File: src/rtl/atom_mem_arbiter.sv
// Arbitrates the single spram port between CPU accesses and the ioctl utility-ROM
// download, buffering download bytes in a small FIFO with registered back-pressure.
module atom_mem_arbiter #(
  parameter logic [17:0] DL_BASE    = 18'h17000,
  parameter int unsigned DL_SIZE    = 4096,
  parameter int unsigned FIFO_DEPTH = 4
) (
  input  logic        clk_sys,
  input  logic        reset,
  input  logic        cpu_req,
  input  logic        cpu_we,
  input  logic [17:0] cpu_addr,
  input  logic [7:0]  cpu_din,
  input  logic        cpu_rom,
  output logic [7:0]  cpu_dout,
  output logic        cpu_ack,
  input  logic        dl_active,
  input  logic        dl_wr,
  input  logic [24:0] dl_addr,
  input  logic [7:0]  dl_data,
  output logic        dl_wait,
  output logic        dl_overflow,
  output logic        dl_done,
  output logic [17:0] mem_addr,
  output logic [7:0]  mem_din,
  output logic        mem_we,
  input  logic [7:0]  mem_dout
);

  localparam int unsigned PW = (FIFO_DEPTH > 1) ? $clog2(FIFO_DEPTH) : 1;
  localparam int unsigned CW = $clog2(FIFO_DEPTH + 1);

  localparam logic [1:0] IDLE     = 2'd0;
  localparam logic [1:0] CPU_ADDR = 2'd1;
  localparam logic [1:0] CPU_DATA = 2'd2;
  localparam logic [1:0] DL_WRITE = 2'd3;

  logic [1:0]    state_q, state_d;
  logic          ready_q;
  logic          is_wr_q, is_wr_d;
  logic [7:0]    cpu_dout_q, cpu_dout_d;
  logic          cpu_ack_q, cpu_ack_d;
  logic [17:0]   mem_addr_q, mem_addr_d;
  logic [7:0]    mem_din_q, mem_din_d;
  logic          mem_we_q, mem_we_d;
  logic [19:0]   fifo_q [FIFO_DEPTH];
  logic [19:0]   fifo_d [FIFO_DEPTH];
  logic [PW-1:0] wr_ptr_q, wr_ptr_d, rd_ptr_q, rd_ptr_d;
  logic [CW-1:0] count_q, count_d;
  logic          dl_wait_q, dl_wait_d;
  logic          dl_overflow_q, dl_overflow_d;
  logic          dl_done_q, dl_done_d;
  logic          dl_active_q;
  logic          done_pend_q, done_pend_d;

  logic          dl_rise, dl_fall, push, pop, pend;
  logic          fifo_hi, fifo_full, fifo_empty, in_window;
  logic [19:0]   head;

  function automatic logic [PW-1:0] ptr_inc(input logic [PW-1:0] p);
    return (p == PW'(FIFO_DEPTH - 1)) ? '0 : p + PW'(1);
  endfunction

  assign dl_rise    = dl_active & ~dl_active_q;
  assign dl_fall    = ~dl_active & dl_active_q;
  assign in_window  = dl_addr < 25'(DL_SIZE);
  // "Full" for arbitration is the dl_wait threshold: an honoured dl_wait never lets
  // the count reach FIFO_DEPTH, so only this level can starve a held cpu_req.
  assign fifo_hi    = count_q >= CW'(FIFO_DEPTH - 1);
  assign fifo_full  = count_q == CW'(FIFO_DEPTH);
  assign fifo_empty = count_q == '0;
  assign head       = fifo_q[rd_ptr_q];
  assign push       = dl_wr & dl_active & in_window & (~fifo_full | dl_rise);

  always_comb begin
    state_d    = state_q;
    is_wr_d    = is_wr_q;
    cpu_dout_d = cpu_dout_q;
    cpu_ack_d  = 1'b0;
    mem_addr_d = mem_addr_q;
    mem_din_d  = mem_din_q;
    mem_we_d   = 1'b0;
    pop        = 1'b0;
    unique case (state_q)
      IDLE: if (ready_q) begin
        // The ack cycle never re-samples cpu_req; a held request waits one edge.
        if (cpu_req && !cpu_ack_q && !fifo_hi) begin
          state_d    = CPU_ADDR;
          is_wr_d    = cpu_we;
          mem_addr_d = cpu_addr;
          if (cpu_we) begin
            mem_din_d = cpu_din;
            mem_we_d  = ~cpu_rom;
          end
        end else if (!fifo_empty && !dl_rise) begin
          state_d    = DL_WRITE;
          pop        = 1'b1;
          mem_addr_d = DL_BASE + {6'd0, head[19:8]};
          mem_din_d  = head[7:0];
          mem_we_d   = 1'b1;
        end
      end
      CPU_ADDR: begin
        if (is_wr_q) begin
          state_d   = IDLE;
          cpu_ack_d = 1'b1;
        end else begin
          state_d = CPU_DATA;
        end
      end
      CPU_DATA: begin
        state_d    = IDLE;
        cpu_ack_d  = 1'b1;
        cpu_dout_d = mem_dout;
      end
      default: state_d = IDLE;
    endcase
  end

  always_comb begin
    fifo_d   = fifo_q;
    wr_ptr_d = dl_rise ? '0 : wr_ptr_q;
    rd_ptr_d = dl_rise ? '0 : rd_ptr_q;
    count_d  = dl_rise ? '0 : count_q;
    if (push) begin
      fifo_d[wr_ptr_d] = {dl_addr[11:0], dl_data};
      wr_ptr_d         = ptr_inc(wr_ptr_d);
      count_d          = count_d + CW'(1);
    end
    if (pop) begin
      rd_ptr_d = ptr_inc(rd_ptr_q);
      count_d  = count_d - CW'(1);
    end
    dl_wait_d     = count_d >= CW'(FIFO_DEPTH - 1);
    dl_overflow_d = dl_rise ? 1'b0 : dl_overflow_q;
    if (dl_wr && dl_active && !push) dl_overflow_d = 1'b1;
    pend          = done_pend_q | dl_fall;
    dl_done_d     = pend & ~dl_active & fifo_empty & (state_q == IDLE);
    done_pend_d   = pend & ~dl_done_d & ~dl_rise;
  end

  always_ff @(posedge clk_sys or posedge reset) begin
    if (reset) begin
      state_q       <= IDLE;
      ready_q       <= 1'b0;
      is_wr_q       <= 1'b0;
      cpu_dout_q    <= '0;
      cpu_ack_q     <= 1'b0;
      mem_addr_q    <= '0;
      mem_din_q     <= '0;
      mem_we_q      <= 1'b0;
      for (int unsigned i = 0; i < FIFO_DEPTH; i++) fifo_q[i] <= '0;
      wr_ptr_q      <= '0;
      rd_ptr_q      <= '0;
      count_q       <= '0;
      dl_wait_q     <= 1'b0;
      dl_overflow_q <= 1'b0;
      dl_done_q     <= 1'b0;
      dl_active_q   <= 1'b0;
      done_pend_q   <= 1'b0;
    end else begin
      state_q       <= state_d;
      ready_q       <= 1'b1;
      is_wr_q       <= is_wr_d;
      cpu_dout_q    <= cpu_dout_d;
      cpu_ack_q     <= cpu_ack_d;
      mem_addr_q    <= mem_addr_d;
      mem_din_q     <= mem_din_d;
      mem_we_q      <= mem_we_d;
      fifo_q        <= fifo_d;
      wr_ptr_q      <= wr_ptr_d;
      rd_ptr_q      <= rd_ptr_d;
      count_q       <= count_d;
      dl_wait_q     <= dl_wait_d;
      dl_overflow_q <= dl_overflow_d;
      dl_done_q     <= dl_done_d;
      dl_active_q   <= dl_active;
      done_pend_q   <= done_pend_d;
    end
  end

  assign cpu_dout    = cpu_dout_q;
  assign cpu_ack     = cpu_ack_q;
  assign mem_addr    = mem_addr_q;
  assign mem_din     = mem_din_q;
  assign mem_we      = mem_we_q;
  assign dl_wait     = dl_wait_q;
  assign dl_overflow = dl_overflow_q;
  assign dl_done     = dl_done_q;

endmodule

File: config.mk
export PLATFORM = ihp-sg13g2
export DESIGN_NAME = atom_mem_arbiter
export DESIGN_NICKNAME = d
export VERILOG_FILES = /design/src/rtl/atom_mem_arbiter.sv
export SDC_FILE = /design/constraint.sdc
export NUM_CORES = 1
export LEC_CHECK = 0
export ABC_AREA = 1
export BUFFER_PORTS_ARGS = -buffer_cell sg13g2_buf_2
export CAP_MARGIN = 20
export CORE_ASPECT_RATIO = 0.8
export CORE_MARGIN = 20
export CORE_UTILIZATION = 46
export CTS_BUF_LIST = sg13g2_buf_4 sg13g2_buf_8 sg13g2_buf_16
export DETAILED_ROUTE_END_ITERATION = 16
export PLACE_DENSITY = 0.78
export SLEW_MARGIN = 10
export SYNTH_ARGS = -nofsm -noshare
export SYNTH_HDL_FRONTEND = slang
export SYNTH_SLANG_ARGS = --single-unit
File: constraint.sdc
create_clock -name clk_sys -period 3.4 [get_ports clk_sys]
set_input_delay 0 -clock clk_sys [delete_from_list [all_inputs] [get_ports clk_sys]]
set_output_delay 0 -clock clk_sys [all_outputs]
set_load 0.01 [all_outputs]
After elaboration in Yosys (flattened, before gate mapping)
Index checks and enable logic that the tools add are counted.
{ "totals": {"ff_bits": 132, "word_cells": 116} }
{ "op_classes": {"add_sub_neg": 5, "order_cmp": 6, "n_eq_ne": 8, "mux": 37, "bitwise_logic": 20, "reduce_logical": 20} }
{ "op_table": {"columns": ["cell", "n"], "rows": [
  ["bitwise mux 80 bit", 1],
  ["two-way mux 20 bit", 3],
  ["binary-select mux 20 bit (select 2 bit)", 1],
  ["demux 20 bit (select 2 bit)", 1],
  ["two-way mux 18 bit", 2],
  ["less-than comparator 25 x 13 -> 1 bit, second input constant", 1],
  ["two-way mux 8 bit", 3],
  ["two-way mux 2 bit", 10],
  ["adder 17 x 12 -> 18 bit, first input constant", 1],
  ["two-way mux 1 bit", 11],
  ["bitwise AND 1 bit", 10],
  ["two-way mux 3 bit", 3],
  ["== test 2 bit, second input constant", 3],
  ["greater-or-equal comparator 3 x 2 -> 1 bit, second input constant", 2],
  ["greater-or-equal comparator 3 bit, second input constant", 2],
  ["logical AND 1 bit", 6],
  ["inverter 1 bit", 6],
  ["inverter 2 -> 3 bit", 2],
  ["AND reduction 3 bit", 2],
  ["nonzero test 2 bit", 3],
  ["zero test 1 bit", 5],
  ["adder 2 x 1 -> 2 bit, second input constant", 2],
  ["inequality test 2 bit, second input constant", 2],
  ["case mux 2 bit (2 select lines)", 1],
  ["12 further kinds", 13]
]} }

Depth between registers and ports, before layout
{ "logic_depth": {"word_depth": 10, "depth_mapped": 13, "ltp_nobuf": 12} }

Worst setup path after synthesis
OpenSTA, ideal clock, no wires.
{ "synth_path": {"kind": "register to register", "startpoint": "register cpu_ack_q, in the netlist cpu_ack", "endpoint": "register mem_din_q[0], in the netlist mem_din[0]", "setup_time_ps": 126, "arrival_time_ps": 1028, "required_ps": 3274, "slack_ps": 2246, "stages_incl_launch_ff": 12, "path_cell_list": "dfrbpq_1 -> nor3_2 -> nand2_2 -> buf_8 -> inv_8 -> a21o_2 -> nand2_2 -> buf_8 -> a21oi_2 -> buf_8 -> nand2_2 -> o21ai_1"} }
{ "synth_via": {"elab_chain_cells": 5, "word_cells_on_any_way": 7, "cone_classes": "eq/ne (1); mux (1); reduce/logical (5)"} }
{ "synth_lines": {"columns": ["element", "line", "rtl"], "rows": [
  ["from (decl)", "42", "logic cpu_ack_q, cpu_ack_d;"],
  ["from (signal assigned)", "166", "cpu_ack_q <= cpu_ack_d;"],
  ["zero test 1 bit *", "87", "if (cpu_req && !cpu_ack_q && !fifo_hi) begin"],
  ["logical AND 1 bit * (2 in a row)", "87", null],
  ["inequality test 2 bit (no source line) / nonzero test 2 bit (equally long branches)", null, null],
  ["AND reduction 4 bit (no source line)", null, null],
  ["to (signal assigned)", "168", "mem_din_q <= mem_din_d;"],
  ["to (decl)", "44", "logic [7:0] mem_din_q, mem_din_d;"]
]} }
Every way passes the cells marked *; elsewhere a longest branch is shown, timed or not.
A chain may end at the register's enable or synchronous reset.

Final worst setup path
{ "layout_path": {"startpoint": "register dl_active_q", "endpoint": "register fifo_q[49] (netlist bit)"} }
{ "layout_via": {"elab_chain_cells": 9, "word_cells_on_any_way": 12, "cone_classes": "order compare (2); mux (4); bitwise (5); reduce/logical (1)"} }
{ "layout_lines": {"columns": ["element", "line", "rtl"], "rows": [
  ["from (decl)", "53", "logic dl_active_q;"],
  ["from (signal assigned)", "177", "dl_active_q <= dl_active;"],
  ["inverter 1 bit *", "64", "assign dl_rise = dl_active & ~dl_active_q;"],
  ["bitwise AND 1 bit *", "64", null],
  ["two-way mux 2 bit", "122", "wr_ptr_d = dl_rise ? '0 : wr_ptr_q;"],
  ["inverter 2 -> 3 bit (not written as such)", "126", "fifo_d[wr_ptr_d] = {dl_addr[11:0], dl_data};"],
  ["greater-or-equal comparator 3 bit (not written as such) / less-than comparator 3 x 1 -> 1 bit (equally long branches)", "126", null],
  ["logical AND 1 bit (not written as such)", "126", null],
  ["two-way mux 20 bit (not written as such)", "126", null],
  ["demux 20 bit (select 2 bit)", "126", null],
  ["bitwise mux 80 bit", "126", null],
  ["to (signal assigned)", "170", "fifo_q <= fifo_d;"],
  ["to (decl)", "46", "logic [19:0] fifo_q [FIFO_DEPTH];"]
]} }
Marked as above.

==> key figures <==
Pwr
  • Clock group share of total power: 36.3%
  • Power consumption: 5.45 mW
  • Switching share of power: 22.3%
  • Net switching power of the design: 1.21 mW
  • Share of total power in combinational logic: 17.5%
  • Internal power summed over all cells: 4.23 mW
  • Fraction of power consumed by sequential logic: 46.3%
  • Leakage: 686 nW
  • Power density over cell area: 364 nW/um2
  • Max rail drop VDD: 4080 uV

Floorplanning
  • Chip height: 181 um
  • X dimension of the die: 216 um
  • Core footprint: 23800 um2
  • Top-level I/O count: 113
  • N_taps: 0
  • Area of the die: 39000 um2
  • Effective utilization at floorplan: 47.7%
  • # rows: 36

Setup path
  • Critical path required time: 3.64 ns
  • Ordered list of cells on the worst path: inv_1 > nand2_2 > nand3_1 > nand3_1 > nor2_2 > nand2_2 > buf_1 > buf_1 > buf_1 > nand2_1 > o21ai_1
  • Slowest Stage Delay on Critical Path: 0.25 ns
  • Most common cell type on the critical path: buf_1
  • Setup crit end kind: flop
  • Worst Path Max Fanout: 8
  • Data arrival time of the critical path: 1.83 ns
  • Worst setup path category: flop to flop
  • R2R cell count: 11
  • Slowest stage cell, crit path: nand3_1
  • Worst Setup Start Kind: flop

Timing
  • Unrepaired setup endpoints after global routing: no
  • Fmax achieved: 0.629 GHz
  • Fin. Hold Viols: 0
  • Final critical-path share of the clock period: 46.7%
  • Post-route minimum period: 1.59 ns
  • Number of setup violations in the final report: 0
  • Max-slew headroom at the worst pin: 89.6%
  • Final setup margin: 1.81 ns
  • Fin Clk Skew: 0.00522 ns
  • Setup TNS: 0 ns
  • Final-report max-slew violation count: 0
  • Max-fanout violation count: 1
  • Tightest Pin Transition: 0.260 ns

Yosys
  • Syn_nets: 788
  • Number of synthesized register bits: 132
  • Sequential element share of the synthesized area: 56.9%
  • Mean instance size in the synthesized netlist: 15.9 um2
  • Instance count of the mapped netlist: 714
  • Number of distinct library cells after synthesis: 30
  • Synthesized area: 11400 um2
  • Yosys warns: 1

Drt
  • Avg WL per Cell: 26.0 um
  • Number of remaining DRC errors: 0
  • Total wire length after detailed routing: 25200 um
  • Drt via density: 5.87
  • Number of routed nets with antenna violations: 0
  • Via count: 5701
  • DRC violation total after the first TritonRoute iteration: 313
  • Detailed Routing Iterations Pass 1: 4

Clocking
  • Num CTS Buffers: 49
  • CTS tree: built
  • Post-CTS repair timing setup buffer count: 0
  • Num Clock Sinks: 132
  • Clock-pin slew on the worst setup and hold paths: 0.02 ns
  • Worst skew pair latency: 0.37 ns
  • CTS Hold Buffers Added: 59
  • Number of cells upsized or downsized after cts: 0
  • Total number of H-tree levels: 5
  • Bufs on Longest Clock Path: 3
  • Clock Tree Root: buf_8

Flow run
  • # Max-Cap Violations: 0

GRT
  • Combined global-route utilization of all metal layers: 8.60%
  • Initial antenna violation count: 0
  • Wire length of the first global-routing pass: 38700 um
  • Global route total overflow: 0
  • Maximum number of pins on one net before global-route repair: 17
  • Via count of the first global-routing pass: 5761

Run status
  • Violated checks: fanout limit
  • Outcome: finished, violations left

Min path
  • Worst hold path depth: 6
  • Class of the worst hold path: input port to flop

Cells and area
  • Top library cells by usage in the layout, fill and taps aside: o21ai_1, dfrbpq_1, nand2_1
  • Antenna diode count: 0
  • Area growth from synthesis to layout: 31.6%
  • Final cell count without fillers: 971
  • Net count, final: 1043
  • Final instance area: 15000 um2
  • Most frequent standard cell in the layout excluding fill and tap cells: o21ai_1
  • Share of final-layout standard cells stronger than drive strength 1: 18.3%

Place
  • Final HPWL from detailed placement: 17700 um
  • # placed instances: 859
  • Global placer's final weighted congestion: 0.480
  • Pre-CTS WS: 1.84 ns
  • Post-detailed-placement cell area: 12500 um2
  • Port buffer count: 112
-- layer usage --
metal | GRT usage [%] | vias to the layer above | wire length (um)
Metal1 | - | 2929 | -
Metal2 | 19.7 | 2651 | 12300
Metal3 | 15.0 | 121 | 12200
Metal4 | 0.0999 | 0 | 754
Metal5 | 0 | - | 0
-- path summary, 6_finish.rpt --
path	end	startpoint	slack [ns]
max	fifo_q[49]	dl_active_q	1.81
min	wr_ptr_q[0]	dl_addr[13]	0.05
max reg2reg	fifo_q[49]	dl_active_q	1.81
min reg2reg	rd_ptr_q[0]	rd_ptr_q[0]	0.28
max in group asynchronous	fifo_q[9]	reset	2.37
min in group asynchronous	fifo_q[62]	reset	0.08
-- cell usage after synthesis (all sizes together) --
cell type | n | share of area [%]
mux2 | 8 | 1.3
a21oi | 57 | 4.6
nand2b | 2 | 0.16
nand2 | 139 | 9.1
nor2b | 2 | 0.19
and3 | 1 | 0.11
buf | 42 | 4.0
dfrbpq | 132 | 57
o21ai | 151 | 12
tiehi | 1 | 0.064
nor2 | 21 | 1.4
nand3b | 1 | 0.11
a21o | 13 | 1.5
nor3 | 4 | 0.38
nand3 | 28 | 2.2
xnor2 | 4 | 0.51
inv | 106 | 5.2
and2 | 1 | 0.080
nand4 | 1 | 0.096
-- through the flow --
| stage | util (%) | hold slack [ns] |
|---|---|---|
| after CTS | 62.7 | 0.0284 |
| after global routing | 62.7 | 0.0566 |
| after detailed placement | 52.3 | 0.135 |
| final | 62.7 | 0.0510 |
| after global placement | 52.3 | 0.129 |
| after floorplan | - | 0.0322 |
-- flip-flops by register name, summed over array words and instances, names as in the netlist, 2 cells and up --
signal and cells:
cpu_dout 8, state_q 2, fifo_q 80, rd_ptr_q 2
mem_addr 18, wr_ptr_q 2, count_q 3, mem_din 8
-- critical path: cells and delay by family (launching register included) --
family	cells	cell delay, ns
DFF	1	0.17
and+or+nand+nor	6	0.72
AOI/OAI and AO/OA	1	0.05
buffers and inverters	4	0.52
-- layout make-up --
class | count | area [um2]
clock buffers | 49 | 1500
clock inverters | 4 | 21.8
fillers | 1103 | 8880
inverters | 106 | 593
multi-input cells | 433 | 3840
flip-flops and latches | 132 | 6470
tie cells | 1 | 7.26
repair buffers | 246 | 2520
-- power by group through the flow --
stage	Sequential, mW	Combinational (mW)	Clock [mW]
after floorplan	2.57	0.543	0
after global placement	2.52	0.870	0
after detailed placement	2.53	0.881	0
after CTS	2.52	0.938	1.98
after global routing	2.53	1.05	2.06
final	2.52	0.951	1.97
-- cells by family (layout without fill, tap and decap cells) --
logic type             count (synthesis)  after routing  synth area share (%)
XOR/XNOR                               4              4                 0.511
AO/OA/AOI/OAI                        221            221                  18.1
AND/OR/NAND/NOR                      200            200                  13.9
other                                  1              1                0.0639
flip-flops                           132            132                  56.9
multiplexers                           8              8                  1.28
buffers and inverters                148            405                  9.23
Power figures use the tool's default switching activity.
